File: config.mk
export PLATFORM = asap7
export DESIGN_NAME = spi_peripheral
export DESIGN_NICKNAME = d
export VERILOG_FILES = /design/src/rtl/spi_pkg.sv /design/src/rtl/spi_peripheral_sync_edge.sv /design/src/rtl/spi_peripheral.sv
export SDC_FILE = /design/constraint.sdc
export NUM_CORES = 1
export LEC_CHECK = 0
export BUFFER_PORTS_ARGS = -buffer_cell BUFx2_ASAP7_75t_R
export CAP_MARGIN = 20
export CORE_AREA = 1 1 11.1 11.3
export CORNER = BC
export DETAILED_ROUTE_END_ITERATION = 10
export DIE_AREA = 0 0 12.1 12.3
export HOLD_SLACK_MARGIN = 3.0
export SETUP_SLACK_MARGIN = 10.0
export SLEW_MARGIN = 25
export SYNTH_ARGS = -nofsm -noshare
export SYNTH_HDL_FRONTEND = slang
export SYNTH_HIERARCHICAL = 1
export SYNTH_MINIMUM_KEEP_SIZE = 0
export SYNTH_SLANG_ARGS = --single-unit
File: constraint.sdc
# times in ps, capacitances in fF
create_clock -name clock -period 210 [get_ports clock]
set_input_delay 42 -clock clock [delete_from_list [all_inputs] [get_ports clock]]
set_output_delay 42 -clock clock [all_outputs]
set_load 2 [all_outputs]
File: src/rtl/spi_pkg.sv
// spi_pkg
// Shared definitions for the SPI peripheral: frame width, default fill byte
// and the frame state encoding.
package spi_pkg;

  localparam int SPI_WORD_BITS = 8;
  localparam int SPI_COUNT_BITS = $clog2(SPI_WORD_BITS);
  localparam logic [SPI_WORD_BITS-1:0] DEFAULT_FILL_BYTE = 8'hFF;

  typedef enum logic {
    IDLE   = 1'b0,
    ACTIVE = 1'b1
  } spi_state_t;

endpackage

File: src/rtl/spi_peripheral_sync_edge.sv
// sync_edge
// Brings one asynchronous input into the clock domain through STAGES
// flip-flops, then compares against one extra delay register to produce
// single-cycle edge strobes.
//   clock     in   system clock
//   reset     in   synchronous, active-high
//   async_in  in   asynchronous input pin
//   level     out  synchronized level
//   rise      out  one-cycle strobe on a synchronized 0->1 transition
//   fall      out  one-cycle strobe on a synchronized 1->0 transition
module sync_edge #(
  parameter int   STAGES      = 2,
  parameter logic RESET_VALUE = 1'b0
) (
  input  logic clock,
  input  logic reset,
  input  logic async_in,
  output logic level,
  output logic rise,
  output logic fall
);

  logic [STAGES-1:0] stage_reg;
  logic              delay_reg;

  always_ff @(posedge clock) begin
    if (reset) begin
      stage_reg <= {STAGES{RESET_VALUE}};
      delay_reg <= RESET_VALUE;
    end else begin
      stage_reg <= {stage_reg[STAGES-2:0], async_in};
      delay_reg <= stage_reg[STAGES-1];
    end
  end

  assign level = stage_reg[STAGES-1];
  assign rise  = level & ~delay_reg;
  assign fall  = ~level & delay_reg;

endmodule

File: src/rtl/spi_peripheral.sv
// spi_peripheral
// SPI mode 0 target, MSB first, 8-bit frames. External pins are synchronized
// into the clock domain and edge-detected; all shifting happens on those
// synchronized edges.
//   clock, reset           system clock, synchronous active-high reset
//   rx_data, rx_valid      last complete received byte and its one-cycle strobe
//   tx_data, tx_valid,     one-deep transmit holding register (write when
//   tx_ready               tx_valid && tx_ready)
//   tx_underrun            one-cycle strobe when FILL_BYTE replaced an empty holding register
//   spi_clk, spi_cs_n,     asynchronous SPI inputs
//   spi_copi
//   spi_cipo, spi_cipo_oe  serial output and its pad enable
module spi_peripheral
  import spi_pkg::*;
#(
  parameter logic [SPI_WORD_BITS-1:0] FILL_BYTE   = DEFAULT_FILL_BYTE,
  parameter int                       SYNC_STAGES = 2
) (
  input  logic                     clock,
  input  logic                     reset,
  output logic [SPI_WORD_BITS-1:0] rx_data,
  output logic                     rx_valid,
  input  logic [SPI_WORD_BITS-1:0] tx_data,
  input  logic                     tx_valid,
  output logic                     tx_ready,
  output logic                     tx_underrun,
  input  logic                     spi_clk,
  input  logic                     spi_cs_n,
  input  logic                     spi_copi,
  output logic                     spi_cipo,
  output logic                     spi_cipo_oe
);

  localparam int MSB = SPI_WORD_BITS - 1;
  localparam logic [SPI_COUNT_BITS-1:0] LAST_BIT = SPI_COUNT_BITS'(MSB);

  logic clk_level, clk_rise, clk_fall;
  logic cs_level, cs_rise, cs_fall;

  // cs_n resets low so a chip select already asserted at reset release is
  // not mistaken for a new frame start.
  sync_edge #(.STAGES(SYNC_STAGES), .RESET_VALUE(1'b0)) clk_sync (
    .clock   (clock),
    .reset   (reset),
    .async_in(spi_clk),
    .level   (clk_level),
    .rise    (clk_rise),
    .fall    (clk_fall)
  );

  sync_edge #(.STAGES(SYNC_STAGES), .RESET_VALUE(1'b0)) cs_sync (
    .clock   (clock),
    .reset   (reset),
    .async_in(spi_cs_n),
    .level   (cs_level),
    .rise    (cs_rise),
    .fall    (cs_fall)
  );

  // copi uses the same depth as spi_clk, so at a synchronized clock rise the
  // synchronized data bit is the one present at the pin's rising edge.
  logic [SYNC_STAGES-1:0] copi_sync_reg;
  logic                   copi_level;

  always_ff @(posedge clock) begin
    if (reset) begin
      copi_sync_reg <= '0;
    end else begin
      copi_sync_reg <= {copi_sync_reg[SYNC_STAGES-2:0], spi_copi};
    end
  end

  assign copi_level = copi_sync_reg[SYNC_STAGES-1];

  spi_state_t                state_reg, state_next;
  logic [SPI_COUNT_BITS-1:0] count_reg, count_next;
  logic [MSB:0]              rx_shift_reg, rx_shift_next;
  logic [MSB:0]              rx_data_reg, rx_data_next;
  logic                      rx_valid_reg, rx_valid_next;
  logic [MSB:0]              tx_shift_reg, tx_shift_next;
  logic [MSB:0]              tx_hold_reg, tx_hold_next;
  logic                      tx_full_reg, tx_full_next;
  logic                      underrun_reg, underrun_next;
  logic                      cipo_reg, cipo_next;
  logic                      cipo_oe_reg, cipo_oe_next;
  logic [MSB:0]              load_byte;
  logic [MSB:0]              rx_completed;

  always_ff @(posedge clock) begin
    if (reset) begin
      state_reg    <= IDLE;
      count_reg    <= '0;
      rx_shift_reg <= '0;
      rx_data_reg  <= '0;
      rx_valid_reg <= 1'b0;
      tx_shift_reg <= '0;
      tx_hold_reg  <= '0;
      tx_full_reg  <= 1'b0;
      underrun_reg <= 1'b0;
      cipo_reg     <= 1'b0;
      cipo_oe_reg  <= 1'b0;
    end else begin
      state_reg    <= state_next;
      count_reg    <= count_next;
      rx_shift_reg <= rx_shift_next;
      rx_data_reg  <= rx_data_next;
      rx_valid_reg <= rx_valid_next;
      tx_shift_reg <= tx_shift_next;
      tx_hold_reg  <= tx_hold_next;
      tx_full_reg  <= tx_full_next;
      underrun_reg <= underrun_next;
      cipo_reg     <= cipo_next;
      cipo_oe_reg  <= cipo_oe_next;
    end
  end

  // Byte loaded at a byte boundary: the holding register if it is full,
  // otherwise the fill byte.
  assign load_byte    = tx_full_reg ? tx_hold_reg : FILL_BYTE;
  assign rx_completed = {rx_shift_reg[MSB-1:0], copi_level};

  always_comb begin
    state_next    = state_reg;
    count_next    = count_reg;
    rx_shift_next = rx_shift_reg;
    rx_data_next  = rx_data_reg;
    rx_valid_next = 1'b0;
    tx_shift_next = tx_shift_reg;
    tx_hold_next  = tx_hold_reg;
    tx_full_next  = tx_full_reg;
    underrun_next = 1'b0;
    cipo_next     = cipo_reg;
    cipo_oe_next  = cipo_oe_reg;

    case (state_reg)
      IDLE: begin
        if (cs_fall) begin
          state_next    = ACTIVE;
          count_next    = '0;
          tx_shift_next = load_byte;
          cipo_next     = load_byte[MSB];
          cipo_oe_next  = 1'b1;
          tx_full_next  = 1'b0;
          underrun_next = ~tx_full_reg;
        end
      end
      ACTIVE: begin
        // Deselect wins over any clock edge seen in the same cycle.
        if (cs_rise) begin
          state_next   = IDLE;
          count_next   = '0;
          cipo_next    = 1'b0;
          cipo_oe_next = 1'b0;
        end else if (!cs_level && clk_rise && clk_level) begin
          rx_shift_next = rx_completed;
          count_next    = count_reg + 1'b1;
          if (count_reg == LAST_BIT) begin
            rx_data_next  = rx_completed;
            rx_valid_next = 1'b1;
          end
        end else if (!cs_level && clk_fall) begin
          if (count_reg == '0) begin
            tx_shift_next = load_byte;
            cipo_next     = load_byte[MSB];
            tx_full_next  = 1'b0;
            underrun_next = ~tx_full_reg;
          end else begin
            tx_shift_next = {tx_shift_reg[MSB-1:0], 1'b0};
            cipo_next     = tx_shift_reg[MSB-1];
          end
        end
      end
      default: state_next = IDLE;
    endcase

    // A write needs an empty register, so it can never collide with a
    // consume; a load from empty in this same cycle has already used FILL_BYTE.
    if (tx_valid && !tx_full_reg) begin
      tx_hold_next = tx_data;
      tx_full_next = 1'b1;
    end
  end

  assign rx_data     = rx_data_reg;
  assign rx_valid    = rx_valid_reg;
  assign tx_ready    = ~tx_full_reg;
  assign tx_underrun = underrun_reg;
  assign spi_cipo    = cipo_reg;
  assign spi_cipo_oe = cipo_oe_reg;

endmodule

File: asap7_excerpts/config.mk
# Some lines of asap7/config.mk
# The design's config.mk overrides what is set with ?=.
export DONT_USE_CELLS          = *x1p*_ASAP7* *xp*_ASAP7*
export DONT_USE_CELLS          += SDF* ICG*
export IO_PLACER_H             ?= M4
export IO_PLACER_V             ?= M5
export PLACE_DENSITY ?= 0.60
export MIN_ROUTING_LAYER       ?= M2
export MIN_CLK_ROUTING_LAYER   ?= M4
export MAX_ROUTING_LAYER       ?= M7
File: asap7_excerpts/tech.lef
# Some lines of asap7/lef/asap7_tech_1x_201209.lef
LAYER M1
  TYPE ROUTING ;
  DIRECTION VERTICAL ;
  PITCH 0.036 ;
  WIDTH 0.018 ;
END M1
LAYER M2
  TYPE ROUTING ;
  DIRECTION HORIZONTAL ;
  WIDTH 0.018 ;
  PITCH 0.045 0.036 ;
END M2
LAYER M3
  TYPE ROUTING ;
  DIRECTION VERTICAL ;
  PITCH 0.036 ;
  WIDTH 0.018 ;
END M3
LAYER M4
  TYPE ROUTING ;
  DIRECTION HORIZONTAL ;
  PITCH 0.048 ;
  WIDTH 0.024 ;
END M4
LAYER M5
  TYPE ROUTING ;
  DIRECTION VERTICAL ;
  PITCH 0.048 ;
  WIDTH 0.024 ;
END M5
LAYER M6
  TYPE ROUTING ;
  DIRECTION HORIZONTAL ;
  PITCH 0.064 ;
  WIDTH 0.032 ;
END M6
LAYER M7
  TYPE ROUTING ;
  DIRECTION VERTICAL ;
  PITCH 0.064 ;
  WIDTH 0.032 ;
  TYPE ROUTING ;
  DIRECTION VERTICAL ;
END M7
# Some lines of asap7/lef/asap7sc7p5t_28_R_1x_220121a.lef
SITE asap7sc7p5t
  CLASS CORE ;
  SIZE 0.054 BY 0.270 ;
END asap7sc7p5t
File: asap7_excerpts/setRC.tcl
# Some lines of asap7/setRC.tcl
# Resistance in kohm and capacitance in fF, per um of wire. Final timing uses extracted values instead.
set_layer_rc -layer M2 -resistance 4.62311E-02 -capacitance 1.84542E-01
set_layer_rc -layer M3 -resistance 3.63251E-02 -capacitance 1.53955E-01
set_layer_rc -layer M4 -resistance 2.03083E-02 -capacitance 1.89434E-01
set_layer_rc -layer M5 -resistance 1.93005E-02 -capacitance 1.71593E-01
set_layer_rc -layer M6 -resistance 1.18619E-02 -capacitance 1.76146E-01
set_layer_rc -layer M7 -resistance 1.25311E-02 -capacitance 1.47030E-01
set_wire_rc -signal -resistance 3.23151E-02 -capacitance 1.73323E-01
set_wire_rc -clock -resistance 5.13971E-02 -capacitance 1.44549E-01
File: asap7_excerpts/cells.lib
/* An excerpt, not the whole library; the values are those that the flow read. It holds, for a
   selection of cell families, the type with the most instances after synthesis of run 1. It also
   covers part of the worst setup path after layout of run 1. Delay tables are given for some arcs
   of that path. Further tables are examples, with their first few index points only. Units and
   nominal conditions, the same in each file, are given once. Other cells, attributes and tables are
   omitted. */
/* asap7/lib/NLDM/asap7sc7p5t_INVBUF_RVT_FF_nldm_220122.lib.gz */
library (asap7sc7p5t_INVBUF_RVT_FF_nldm_211120) {
  delay_model : table_lookup;
  capacitive_load_unit (1,ff);
  leakage_power_unit : "1pW";
  time_unit : "1ps";
  voltage_unit : "1V";
  nom_temperature : 0;
  nom_voltage : 0.77;
  operating_conditions (PVT_0P77V_0C) {
    process : 1;
    temperature : 0;
    voltage : 0.77;
  }
  cell (INVx1_ASAP7_75t_R) {
    area : 0.04374;
    leakage_power () {
      value : 32.6162;
    }
    pin (Y) {
      direction : output;
      function : "!A";
    }
    pin (A) {
      direction : input;
      capacitance : 0.683716;
    }
  }
}
/* asap7/lib/NLDM/asap7sc7p5t_OA_RVT_FF_nldm_211120.lib.gz */
library (asap7sc7p5t_OA_RVT_FF_nldm_211120) {
  power_lut_template (power_template_7x7_x1) {
    variable_1 : input_transition_time;
    variable_2 : total_output_net_capacitance;
  }
  cell (OA211x2_ASAP7_75t_R) {
    area : 0.11664;
    leakage_power () {
      value : 109.87;
    }
    pin (Y) {
      direction : output;
      function : "(A1 * B * C) + (A2 * B * C)";
      internal_power () {
        related_pin : "C";
        when : "(!A1 * A2 * B)";
        rise_power (power_template_7x7_x1) {
          index_1 ("5, 10");
          index_2 ("1.44, 2.88");
          values ( \
            "0.241871, 0.248194", \
            "0.239628, 0.245737" \
          );
        }
      }
    }
    pin (A1) {
      direction : input;
      capacitance : 0.541166;
    }
    pin (A2) {
      direction : input;
      capacitance : 0.570419;
    }
    pin (B) {
      direction : input;
      capacitance : 0.437017;
    }
    pin (C) {
      direction : input;
      capacitance : 0.447261;
    }
  }
}
/* asap7/lib/NLDM/asap7sc7p5t_SIMPLE_RVT_FF_nldm_211120.lib.gz */
library (asap7sc7p5t_SIMPLE_RVT_FF_nldm_250407) {
  lu_table_template (delay_template_7x7) {
    variable_1 : input_net_transition;
    variable_2 : total_output_net_capacitance;
  }
  cell (NAND2x1_ASAP7_75t_R) {
    area : 0.08748;
    cell_leakage_power : 73.0228;
    leakage_power () {
      value : 73.0228;
    }
    pin (Y) {
      direction : output;
      function : "(!A) + (!B)";
    }
    pin (A) {
      direction : input;
      capacitance : 1.07898;
    }
    pin (B) {
      direction : input;
      capacitance : 1.08055;
    }
  }
  cell (OR2x2_ASAP7_75t_R) {
    area : 0.08748;
    pin (Y) {
      direction : output;
      function : "(A) + (B)";
      timing () {
        related_pin : "B";
        timing_sense : positive_unate;
        timing_type : combinational;
        cell_fall (delay_template_7x7) {
          index_1 ("5, 10, 20, 40, 80, 160, 320");
          index_2 ("1.44, 2.88, 5.76, 11.52, 23.04, 46.08, 92.16");
          values ( \
            "16.225, 18.6723, 22.7741, 29.9902, 43.6245, 70.4818, 124.008", \
            "17.7157, 20.1673, 24.2669, 31.485, 45.1278, 71.9987, 125.53", \
            "20.7449, 23.1828, 27.2918, 34.5244, 48.1613, 75.0262, 128.562", \
            "25.3558, 27.8826, 32.067, 39.4018, 53.0628, 79.912, 133.431", \
            "31.7211, 34.3749, 38.662, 46.0449, 59.873, 86.7579, 140.292", \
            "40.5492, 43.4688, 47.965, 55.4839, 69.2089, 96.2105, 149.902", \
            "53.1257, 56.3535, 61.3534, 69.1992, 83.0302, 109.82, 163.451" \
          );
        }
      }
    }
    pin (A) {
      direction : input;
      capacitance : 0.574119;
    }
    pin (B) {
      direction : input;
      capacitance : 0.572042;
    }
  }
}
/* asap7/lib/NLDM/asap7sc7p5t_SEQ_RVT_FF_nldm_220123.lib */
library (asap7sc7p5t_SEQ_RVT_FF_nldm_220123) {
  lu_table_template (delay_template_7x7) {
    variable_1 : input_net_transition;
    variable_2 : total_output_net_capacitance;
  }
  power_lut_template (passive_power_template_7x1) {
    variable_1 : input_transition_time;
  }
  cell (DFFHQNx1_ASAP7_75t_R) {
    area : 0.2916;
    leakage_power () {
      value : 150.698;
    }
    pin (QN) {
      direction : output;
      function : "IQN";
      timing () {
        related_pin : "CLK";
        timing_sense : non_unate;
        timing_type : rising_edge;
        cell_rise (delay_template_7x7) {
          index_1 ("5, 10, 20, 40, 80, 160, 320");
          index_2 ("0.72, 1.44, 2.88, 5.76, 11.52, 23.04, 46.08");
          values ( \
            "33.7549, 37.0862, 42.5329, 51.6495, 67.6078, 98.0141, 158.312", \
            "35.3278, 38.6193, 44.0722, 53.2093, 69.1807, 99.5755, 159.863", \
            "37.8917, 41.225, 46.6707, 55.7888, 71.7458, 102.15, 162.447", \
            "41.5975, 44.9369, 50.3807, 59.4977, 75.4545, 105.863, 166.15", \
            "46.4214, 49.7606, 55.2055, 64.3239, 80.2705, 110.691, 170.977", \
            "52.6827, 56.0193, 61.4665, 70.5944, 86.5556, 116.977, 177.287", \
            "60.1412, 63.481, 68.9239, 78.0464, 94.0076, 124.42, 184.711" \
          );
        }
      }
    }
    pin (CLK) {
      direction : input;
      capacitance : 0.52201;
      internal_power () {
        when : "(!D * !QN)";
        fall_power (passive_power_template_7x1) {
          index_1 ("5, 10");
          values ( \
            "0.729938, 0.724046" \
          );
        }
      }
    }
    pin (D) {
      direction : input;
      capacitance : 0.62135;
    }
    ff (IQN,IQNN) {
      clocked_on : "CLK";
      next_state : "!D";
    }
  }
}
# ---- After elaboration in Yosys (flattened, before gate mapping)
# Cells that the tools add are included.
dict set report totals {
  register_bits 47
  inputBits 14
  out_inout_bits 13
  wordCells 95
}
dict set report classes {
  n_addsub 1
  n_eq_ne 14
  mux 37
  bitwise 12
  n_reduce_logical 15
}
# operator count
set ops {}
lappend ops {{two-way mux 7 bit} 5}
lappend ops {{two-way mux 1 bit} 21}
lappend ops {{case mux 7 bit (2 select lines)} 1}
lappend ops {{inequality test 3 x 2 -> 1 bit, second input constant} 4}
lappend ops {{case mux 1 bit (2 select lines)} 5}
lappend ops {{two-way mux 3 bit} 3}
lappend ops {{two-way mux 8 bit} 1}
lappend ops {{inequality test 2 bit, second input constant} 4}
lappend ops {{NOT 1 bit} 8}
lappend ops {{AND reduction 4 bit} 2}
lappend ops {{inequality test 3 x 1 -> 1 bit, second input constant} 2}
lappend ops {{inequality test 3 bit, second input constant} 2}
lappend ops {{case mux 3 bit (2 select lines)} 1}
lappend ops {{AND reduction 3 bit} 2}
lappend ops {{AND reduction 5 bit} 1}
lappend ops {{AND 1 bit} 4}
lappend ops {{logical AND 1 bit} 4}
lappend ops {{AND reduction 2 bit} 2}
lappend ops {{OR reduction 4 bit} 1}
lappend ops {{adder 3 x 1 -> 3 bit, second input constant} 1}
lappend ops {{equality test 3 bit, second input constant} 1}
lappend ops {{logical NOT 3 bit} 1}
lappend ops {{logical NOT 1 bit} 2}
lappend ops {{inequality test 2 x 1 -> 1 bit, second input constant} 1}

# ---- Logic depth before layout (Yosys ltp)
# Gate-level depths: netlist of run 1.
dict set report logic_depth {
  ltp_word 8
  depth_mapped 8
  ltp_nobuf 6
}

# ---- Cells and area by module
# The synthesis of run 1 kept the hierarchy.
# mod n_inst cells_each area_per_inst_um2 seq_area_each_um2
set modules_own_cells {}
lappend modules_own_cells {spi_peripheral 1 198 26.565 11.956}
lappend modules_own_cells {sync_edge 2 10 1.502 0.875}

# ---- Worst setup path before layout of run 1
# No wires, ideal clock.
dict set report synth_path {
  path_kind {register to register}
  startpoint {register cs_sync.stage_reg[1]}
  endpoint {register rx_data_reg[6], in the netlist rx_data[6]}
  setup_ps 15.2
  t_arrival_ps 181.1
  required_ps 194.8
  setup_slack_ps 13.7
  stages_incl_launch_ff 9
  path_buffers 2
  period_less_slack_ps 196.3
  cell_sequence {DFFHQNx1 > INVx4 > AND2x4 > OR2x2 > OR5x1 > BUFx6f > BUFx12f > NAND2x1 > OA211x2}
}
dict set report synth_between {
  elab_cells_between_ends 6
  cone_classes {bitwise: 2; reduce/logical: 4}
}
# item line_no
set synth_rtl {}
lappend synth_rtl {{start: declaration} spi_peripheral_sync_edge.sv:23} ;# logic [STAGES-1:0] stage_reg;
lappend synth_rtl {{start signal: assignment} spi_peripheral_sync_edge.sv:28} ;# stage_reg <= {STAGES{RESET_VALUE}};
lappend synth_rtl {{start signal: assignment} spi_peripheral_sync_edge.sv:31} ;# stage_reg <= {stage_reg[STAGES-2:0], async_in};
lappend synth_rtl {{AND 1 bit} spi_peripheral_sync_edge.sv:37} ;# assign rise = level & ~delay_reg;
lappend synth_rtl {{named net cs_rise} spi_peripheral.sv:38} ;# logic cs_level, cs_rise, cs_fall;
lappend synth_rtl {{NOT 1 bit (no source line)} n/a}
lappend synth_rtl {{AND reduction 4 bit (no source line)} n/a}
lappend synth_rtl {{end signal: assignment} spi_peripheral.sv:106} ;# rx_data_reg <= rx_data_next;
lappend synth_rtl {{end: declaration} spi_peripheral.sv:78} ;# logic [MSB:0] rx_data_reg, rx_data_next;
# The timed path passes the listed nets, and every way through them passes these cells.
# A chain may end at the register's enable or synchronous reset.

# ---- Final worst setup path of run 1
dict set report layout_path {
  startpoint {register cs_sync.stage_reg[1]}
  endpoint {register rx_data_reg[5], in the netlist rx_data[5]}
}
# Same word-level chain as after synthesis.

# ---- Use of the excerpt's cells after synthesis of run 1
# cell count area_um2
set synth_cell_usage {}
lappend synth_cell_usage {DFFHQNx1 47 13.705}
lappend synth_cell_usage {INVx1 32 1.400}
lappend synth_cell_usage {NAND2x1 25 2.187}
lappend synth_cell_usage {OA211x2 24 2.799}
lappend synth_cell_usage {OR2x2 2 0.175}
lappend synth_cell_usage {{types not in the excerpt (22)} 88 9.302}
lappend synth_cell_usage {total 218 29.568}

# ---- Slew, load and delay along the final worst setup path of run 1
# With extracted wires. A load is pins plus wire; the timer also models wire resistance, so a delay can differ from the table's value at that load.
dict set report layout_launch {
  path_kind {register to register}
  launch_clock_arrival_ps 41.4
}
# cell arc edge_in_out input_wire_delay_ps input_transition_ps load_cap_fF arc_delay_ps
set layout_path_arcs {}
lappend layout_path_arcs {DFFHQNx1 CLK->QN rise->rise 0.0 32.5 3.74 51.6}
lappend layout_path_arcs {INVx4 A->Y rise->fall 0.3 31.5 5.72 11.3}
lappend layout_path_arcs {AND2x4 B->Y fall->fall 0.2 14.6 4.18 17.3}
lappend layout_path_arcs {OR2x2 B->Y fall->fall 0.3 9.4 1.29 17.3}
lappend layout_path_arcs {OR5x1 D->Y fall->fall 0.1 8.0 1.37 34.4}
lappend layout_path_arcs {BUFx6f A->Y fall->fall 0.1 15.1 16.51 19.9}
lappend layout_path_arcs {NAND2x1 B->Y fall->rise 3.5 22.0 0.54 9.6}
lappend layout_path_arcs {OA211x2 B->Y rise->rise 0.0 11.7 0.66 19.8}
dict set report layout_capture {
  t_arrival_ps 227.2
  required_ps 244.1
  setup_slack_ps 16.9
}

==> impl_metrics.csv, run 1 <==
group,metric,value,unit
global_route,grt_max_degree,20,
layout,final_cell_mix,"DFFHQNx1, INVx1, BUFx2, NAND2x1, OA211x2",
drt,wire_per_inst,1.43,µm
layout,antennaDiodeCount,0,
flow_run,drv_cap,0,
timing,fmax,5.18,GHz
power,p_total,0.726,mW
setup_path,crit_family,"simple AND/OR/NAND/NOR gates",
clock_tree,postCtsSetupBuffers,0,
layout,postLayoutCoreUtil,34.5,%
floorplan,coreArea,100,µm²
drt,ant_nets,0,
setup_path,r2r_cells,7,
timing,min_period_over_period,92.0,%
yosys,synthDistinctLibCells,27,
global_route,grt_pass1_wl,774,µm
setup_path,max_stage_delay,52,ps
layout,layout.nets,261,
clock_tree,clk_latency,42,ps
floorplan,fp.dieH,12.3,µm
drt,drtIter0Drc,107,
floorplan,fp.dieW,12.1,µm
clock_tree,cts_resized,0,
setup_path,crit_chain,"INVx4 -> AND2x4 -> OR2x2 -> OR5x1 -> BUFx6f -> NAND2x1 -> OA211x2",
setup_path,cp-endpoint,"rx_data[5]",
layout,nFillCells,513,
timing,rsz0062_at_grt,"no",
clock_tree,cts_buffers,5,
place,placed_cells,314,
timing,slew_viol_final,0,
drt,vias,1863,
timing,setup-violations-final,0,
timing,setup_tns,0,ps
power,switching_share,21.3,%
power,p_comb_share,8.3,%
clock_tree,clockBufferDepth,2,
setup_path,cp-start-kind,"register",
clock_tree,root_buffer,"BUFx2",
clock_tree,hold_buffers,0,
setup_path,cp.arrival,227,ps
clock_tree,cts_tree,"done",
power,leakagePower,21.6,nW
hold_path,worstHoldPathCells,2,
floorplan,start_util,29.5,%
drt,drcViolationCount,0,
layout,layout_commonest_cell,"DFFHQNx1",
setup_path,r2r-start,"cs_sync/stage_reg[1]",
clock_tree,clock-sinks,47,
setup_path,worstSetupPathType,"reg2reg",
place,dp_hpwl,341,µm
floorplan,rows,37,
yosys,syn_inst,218,
setup_path,cp_max_fo,17,
global_route,grt_pass1_vias,1760,
layout,final_cells,322,
power,p_int,0.571,mW
power,cellPowerDensity,20900,nW/µm²
clock_tree,htreeDepth,2,
layout,synthToLayoutAreaGrowth,17.2,%
setup_path,r2r_end,"rx_data[5]",
timing,skew,3.90,ps
setup_path,cp-startpoint,"cs_sync/stage_reg[1]",
place,io_buffers,26,
drt,routed_via_density,5.79,
global_route,grtUsageTotal,3.95,%
yosys,synth_area,29.6,µm²
timing,hold_viol_final,0,
power,clock_power_share,42.4,%
setup_path,end_kind,"register",
power,peakVddDrop,5.93,mV
setup_path,rrSetupSlack,17,ps
drt,first_pass_iters,3,
outcome,status,"complete, no violations",
yosys,ys_warn_count,34,
power,p_switching,0.155,mW
timing,worst_pin_slew,98.3,ps
hold_path,holdCritPathClass,"in2reg",
yosys,avgSynthCellArea,0.136,µm²
setup_path,critPathRequiredTime,244,ps
global_route,grt-ovfl-total,0,
yosys,syn_nets,232,
setup_path,crit_cells,7,
setup_path,slowest_stage,"DFFHQNx1",
place,globalplace.congestion,0.516,
floorplan,ios,27,
power,seq_power_share,49.3,%
yosys,seq_area_frac_synth,46.4,%
drt,drt_wl_total,461,µm
setup_path,cp_num_buf_inv,2,
yosys,synth_seq_cells,47,
layout,drive_above_1_share,33.5,%
floorplan,die_area,149,µm²
timing,maxSlewHeadroom,69.3,%
timing,period_minus_slack,193,ps
clock_tree,clk_pin_slew,32,ps
[per-stage QoR]
| step | hold slack [ps] | instance area (µm²) | setup slack [ps] |
|---|---|---|---|
| 2_1_floorplan | 32.4 | 29.6 | 13.7 |
| 3_3_place_gp | 33.5 | 33.2 | 19.2 |
| 3_5_place_dp | 33.6 | 33.2 | 17.9 |
| 4_1_cts | 8.70 | 34.6 | 16.8 |
| 5_1_grt | 7.79 | 34.6 | 11.2 |
| 6_report | 9.70 | 34.6 | 16.9 |
[synth_stat cells]
library cell	instances	area share (%)
BUFx6f	2	0.99
AOI221x1	1	0.69
BUFx2	5	1.2
AO22x1	6	2.7
AND2x2	6	1.8
AND3x1	10	3.0
INVx4	2	0.59
OR2x2	2	0.59
BUFx3	1	0.30
AND4x1	2	0.69
OR3x1	4	1.2
OA21x2	7	2.4
OA211x2	24	9.5
INVx1	32	4.7
AO221x1	2	0.99
DFFHQNx1	47	46
AOI22x1	1	0.49
AND2x4	2	0.99
AOI21x1	9	3.6
NOR2x1	19	5.6
AO32x1	2	0.79
AO21x1	1	0.30
AO31x2	1	0.79
NAND2x1	25	7.4
OAI21x1	3	1.2
BUFx12f	1	0.89
OR5x1	1	0.39
[per-layer routing]
layer	routed length, µm	track usage [%]
M4	29	1.60
M7	0	0
M3	211	7.32
M2	203	9.03
M5	17	1.45
M6	0	0
[layout make-up]
type | count | area [µm²] | share of cell area [%]
Multi-Input combinational cell | 128 | 13.3 | 38.3
Timing Repair Buffer | 31 | 2.45 | 7.07
Inverter | 34 | 1.57 | 4.55
Clock buffer | 8 | 1.47 | 4.25
Tap cell | 74 | 2.16 | 6.23
Sequential cell | 47 | 13.7 | 39.6
[power by group through the flow]
stage | registers, mW | logic, mW | clock network (mW)
final | 0.358 | 0.0600 | 0.308
after global routing | 0.359 | 0.0631 | 0.320
after CTS | 0.358 | 0.0604 | 0.312
after detailed placement | 0.371 | 0.0601 | 0
after global placement | 0.371 | 0.0600 | 0
after floorplan | 0.370 | 0.0470 | 0
[worst min-delay path by stage]
stage / to / slack (ps) / from
global placement: cs_sync/stage_reg[1] / 33 / cs_sync/stage_reg[0]
floorplan: clk_sync/stage_reg[1] / 32 / clk_sync/stage_reg[0]
global route: copi_sync_reg[0] / 8 / spi_copi
CTS: copi_sync_reg[0] / 9 / spi_copi
detailed placement: clk_sync/stage_reg[1] / 34 / clk_sync/stage_reg[0]
finish: cs_sync/stage_reg[0] / 10 / spi_cs_n
[cells by family (layout without fill, tap and decap cells)]
family | Yosys count | in the layout | share of synthesized area [%]
simple gates | 71 | 71 | 21.6
compound gates | 57 | 57 | 23.3
flops | 47 | 47 | 46.4
buf+inv | 43 | 73 | 8.73
Power figures use the tool's default switching activity.
==> inputs of run 2 (changes only) <==
- ABC_AREA: not set -> 1
- CORE_AREA: 1 1 11.1 11.3 -> 1 1 11.6 11.8
- DIE_AREA: 0 0 12.1 12.3 -> 0 0 12.6 12.8
==> impl_metrics.csv, run 2 <==
group,metric,value,unit
power,switching_share,28.5,%
power,leakagePower,21.7,nW
timing,setup_tns,0,ps
clock_tree,root_buffer,"BUFx2",
timing,slew_viol_final,0,
timing,hold_viol_final,0,
timing,rsz0062_at_grt,"no",
layout,final_cell_mix,"DFFHQNx1, INVx1, NAND2x1, BUFx2, NOR2x1",
yosys,yosys-top-cells-count,"DFFHQNx1, INVx1, NAND2x1, NOR2x1, AOI21x1",
hold_path,holdCritPathClass,"in2reg",
power,seq_power_share,59.2,%
timing,fmax,5.37,GHz
yosys,synth_ff_type,"DFFHQNx1",
power,peakVddDrop,4.15,mV
yosys,syn_nets,268,
power,clock_power_share,28.4,%
clock_tree,cts_buffers,5,
clock_tree,htreeDepth,2,
global_route,grt_pass1_wl,813,µm
floorplan,ios,27,
setup_path,critPathRequiredTime,244,ps
yosys,synthDistinctLibCells,23,
floorplan,rows,39,
layout,drive_above_1_share,29.0,%
clock_tree,clockBufferDepth,2,
power,cellPowerDensity,16200,nW/µm²
power,p_switching,0.173,mW
timing,skew,4.58,ps
global_route,grtUsageTotal,3.81,%
layout,layout.nets,299,
timing,period_minus_slack,186,ps
yosys,synth_area,32.7,µm²
place,dp_hpwl,347,µm
drt,wire_per_inst,1.26,µm
yosys,synth_top_area_cell,"DFFHQNx1",
timing,setup-violations-final,0,
yosys,synth_seq_cells,47,
drt,drt_wl_total,458,µm
setup_path,r2r-start,"clk_sync/delay_reg",
timing,maxSlewHeadroom,66.7,%
clock_tree,clock-sinks,47,
floorplan,coreArea,111,µm²
power,p_comb_share,12.4,%
yosys,synthTopCellsByArea,"DFFHQNx1, NAND2x1, AOI21x1, NOR2x1, OAI21x1",
timing,min_period_over_period,88.7,%
setup_path,r2r_cells,9,
yosys,async_flop_share,0,%
drt,ant_nets,0,
setup_path,cp-endpoint,"rx_data[2]",
yosys,ys_warn_count,34,
clock_tree,postCtsSetupBuffers,0,
flow_run,drv_cap,0,
setup_path,end_kind,"register",
drt,drcViolationCount,0,
setup_path,worstSetupPathType,"reg2reg",
global_route,grt_max_degree,27,
layout,antennaDiodeCount,0,
floorplan,die_area,161,µm²
layout,synthToLayoutAreaGrowth,14.3,%
place,io_buffers,26,
setup_path,cp_max_fo,14,
setup_path,cp.arrival,220,ps
yosys,yosysMostFrequentCell,"DFFHQNx1",
setup_path,r2r_end,"rx_data[2]",
yosys,avgSynthCellArea,0.129,µm²
yosys,syn_inst,254,
drt,vias,1893,
yosys,netlist.area_leader.share,41.9,%
drt,routed_via_density,5.20,
setup_path,rrSetupSlack,24,ps
drt,first_pass_iters,3,
timing,worst_pin_slew,107,ps
clock_tree,cts_tree,"done",
floorplan,fp.dieW,12.6,µm
global_route,grt-ovfl-total,0,
floorplan,start_util,29.5,%
yosys,seq_area_frac_synth,41.9,%
outcome,status,"complete, no violations",
power,p_total,0.607,mW
clock_tree,clk_pin_slew,31,ps
setup_path,cp-start-kind,"register",
drt,drtIter0Drc,16,
setup_path,cp-startpoint,"clk_sync/delay_reg",
clock_tree,clk_latency,43,ps
place,globalplace.congestion,0.502,
global_route,grt_pass1_vias,1893,
layout,layout_commonest_cell,"DFFHQNx1",
floorplan,fp.dieH,12.8,µm
power,p_int,0.434,mW
## run 2: cell count changes in the layout (fill, tap and decap cells not counted), sizes merged, moves of 3 or more
cell / previous run / this run
OA211: 24 / 9
NAND2: 25 / 35
AOI21: 9 / 21
NAND3: 0 / 6
NOR2: 19 / 38
AO21: 1 / 9
INV: 34 / 50
AND3: 10 / 1
OA21: 7 / 0
OR3: 4 / 0
AND2: 8 / 14
BUF: 39 / 36
AO22: 6 / 0
OAI21: 3 / 17
## run 2: layout make-up
type | instances | area, µm²
clock buffers | 6 | 0.481
fillers | 530 | 73.5
multi-input cells | 153 | 16.2
well taps | 78 | 2.27
repair buffers | 30 | 2.25
flip-flops and latches | 47 | 13.7
inverters | 48 | 2.27
clock inverters | 2 | 0.190
## run 2: worst min path at each step
stage	startpoint	endpoint	slack, ps	cells past startpoint
floorplan	clk_sync/stage_reg[0]	clk_sync/stage_reg[1]	32	1
global placement	cs_sync/stage_reg[0]	cs_sync/stage_reg[1]	33	1
detailed placement	cs_sync/stage_reg[0]	cs_sync/stage_reg[1]	33	1
CTS	spi_clk	clk_sync/stage_reg[0]	5	3
global route	spi_cs_n	cs_sync/stage_reg[0]	4	3
finish	spi_clk	clk_sync/stage_reg[0]	7	3
## run 2: stage by stage
step                      std cells  hold WS, ps  setup slack [ps]  area [µm²]  util [%]
after floorplan                 254         32.4              24.4        32.7         -
after global placement          356         33.1              22.2        36.7      33.1
after detailed placement        356         33.4              19.4        36.7      33.1
after CTS                       364         5.25              18.9        37.4      33.7
after global routing            364         3.80              11.8        37.4      33.7
final                           364         6.78              23.7        37.4      33.7
## run 2: power groups by stage
stage	clock network, mW	logic, mW	registers [mW]
after floorplan	0	0.0619	0.371
after global placement	0	0.0758	0.372
after detailed placement	0	0.0762	0.372
after CTS	0.176	0.0763	0.359
after global routing	0.186	0.0796	0.360
final	0.172	0.0754	0.359
## run 2: routing by layer
layer  routed length [µm]  GRT usage, %  up-vias
M7                      0             0        -
M6                      0             0        0
M5                     17          1.63        0
M4                     23          1.38       16
M3                    210          7.20       49
M2                    205          8.49      981
M1                      -             -      847
## run 2: cells by family after synthesis
group / Yosys count / synth area share, %
buf+inv: 54 / 8.55
flops: 47 / 41.9
simple gates: 95 / 29.4
compound gates: 58 / 20.1
## run 2: repair_timing
action,in CTS,in global routing
endpoints found under the setup margin,0,1
hold buffers,0,0
resized for setup,0,1
## run 2: critical path, cell delays in order, from the launching register on
cell      delay, ps
DFFHQNx1         48
INVx1            11
NOR2x1           11
NAND2x2          14
INVx2            10
NAND2x1          16
NOR2x2           13
NAND2x2          27
OAI21x1          16
NOR2x2            9
==> inputs of run 3 (changes only) <==
- CORE_AREA: 1 1 11.6 11.8 -> 1 1 10.5 13
- DIE_AREA: 0 0 12.6 12.8 -> 0 0 11.5 14
- clock period: 210 -> 220 ps (I/O delays scaled with it)
==> impl_metrics.csv, run 3 (synthesis gave the netlist of run 2 again) <==
group,metric,value,unit
clock_tree,postCtsSetupBuffers,0,
global_route,grt_pass1_wl,867,µm
clock_tree,clock-sinks,47,
hold_path,hp-start,"spi_clk",
setup_path,end_kind,"register",
power,peakVddDrop,4.17,mV
drt,drcViolationCount,0,
flow_run,drv_cap,0,
clock_tree,cts_tree,"done",
timing,min_period_over_period,85.9,%
floorplan,ios,27,
setup_path,crit_family,"simple AND/OR/NAND/NOR gates",
place,post_dp_cell_area,36.9,µm²
setup_path,cp_max_fo,14,
clock_tree,root_buffer,"BUFx4",
hold_path,holdCritPathClass,"in2reg",
layout,nFillCells,582,
setup_path,cp_num_buf_inv,1,
clock_tree,cts_resized,0,
floorplan,coreArea,112,µm²
outcome,status,"complete, no violations",
timing,maxSlewHeadroom,66.0,%
floorplan,rows,44,
power,leakagePower,21.9,nW
drt,drt_wl_total,503,µm
timing,hold_viol_final,0,
setup_path,rrSetupSlack,31,ps
timing,period_minus_slack,189,ps
global_route,grt_util_m2,8.47,%
clock_tree,clk_latency,42,ps
timing,rsz0062_at_grt,"no",
setup_path,cp.arrival,221,ps
clock_tree,hold_buffers,0,
drt,routed_via_density,5.20,
setup_path,cp-start-kind,"register",
layout,drive_above_1_share,28.4,%
setup_path,crit_chain,"NOR2x1 -> NAND2x2 -> INVx2 -> NAND2x1 -> NOR2x2 -> NAND2x2 -> NAND2x1 -> AOI21x1",
timing,skew,2.29,ps
drt,first_pass_iters,2,
layout,final_cell_mix,"DFFHQNx1, INVx1, NAND2x1, NOR2x1, BUFx2",
place,placed_cells,365,
clock_tree,htreeDepth,2,
drt,vias,1938,
layout,postLayoutCoreUtil,33.7,%
drt,drtIter0Drc,51,
clock_tree,clk_pin_slew,20,ps
timing,fmax,5.29,GHz
layout,stdcell_area,37.9,µm²
floorplan,fp.dieW,11.5,µm
layout,antennaDiodeCount,0,
clock_tree,clockBufferDepth,2,
global_route,grt_pass1_vias,1980,
place,io_buffers,26,
place,globalplace.congestion,0.519,
setup_path,critPathRequiredTime,252,ps
global_route,grt_max_degree,27,
global_route,grtUsageTotal,4.15,%
layout,layout.nets,298,
drt,wire_per_inst,1.35,µm
global_route,grtUsagem3,8.46,%
timing,slew_viol_final,0,
setup_path,max_stage_delay,53,ps
power,p_total,0.619,mW
drt,ant_nets,0,
setup_path,r2r-start,"clk_sync/stage_reg[1]",
floorplan,fp.dieH,14,µm
setup_path,slowest_stage,"DFFHQNx1",
global_route,grt-ovfl-total,0,
setup_path,cp-startpoint,"clk_sync/stage_reg[1]",
clock_tree,cts_buffers,5,
global_route,busiest_layer,"M2",
place,dp_hpwl,370,µm
timing,worst_pin_slew,109,ps
timing,setup_tns,0,ps
global_route,m4_usage,1.55,%
setup_path,worstSetupPathType,"reg2reg",
layout,final_cells,373,
power,cellPowerDensity,16400,nW/µm²
timing,setup-violations-final,0,
layout,synthToLayoutAreaGrowth,15.7,%
floorplan,start_util,29.2,%
layout,layout_commonest_cell,"DFFHQNx1",
floorplan,die_area,161,µm²
-- run 3: changes by cell type in the layout (fill, tap and decap cells not counted) --
cell      previous run  this run
BUFx12               0         1
INVx6                1         0
DFFHQNx2             1         0
BUFx2               31        26
DFFHQNx1            46        47
BUFx3                4         3
BUFx4                0         5
-- run 3: cell type report --
cell class,count,area (µm²),area share (%)
multi-input cells,153,16.2,42.9
flip-flops and latches,47,13.7,36.2
well taps,88,2.57,6.78
inverters,48,2.27,6.01
repair buffers,29,2.16,5.70
clock buffers,7,0.860,2.27
clock inverters,1,0.0729,0.193
-- run 3: per-stage QoR --
step                setup WS (ps)  hold WS, ps
floorplan                    34.4         32.4
global placement             31.3         33.1
detailed placement           28.9         33.2
CTS                          30.0         7.73
global route                 21.6         7.41
finish                       31.1         8.98
-- run 3: tightest hold or removal path: stages --
cell and delay, ps:
BUFx2 10, INVx1 5, NOR2x1 6
-- run 3: metal layers --
metal,wire [µm],vias up
M5,22,0
M3,249,55
M7,0,-
M4,30,23
M6,0,0
M2,201,1015
M1,-,845
-- run 3: path summary, 6_finish.rpt --
check / end / depth (start not counted)
worst max-delay path: rx_data[6] / 8
worst min-delay path: clk_sync/stage_reg[0] / 3
worst max register to register: rx_data[6] / 8
worst min register to register: cs_sync/stage_reg[1] / 1
-- run 3: report_power, final --
part           switching (mW)  leakage [nW]  internal, mW
clock                   0.106         0.745        0.0987
sequential            0.00887          7.68         0.333
combinational          0.0418          13.5        0.0302
total                   0.157          21.9         0.462
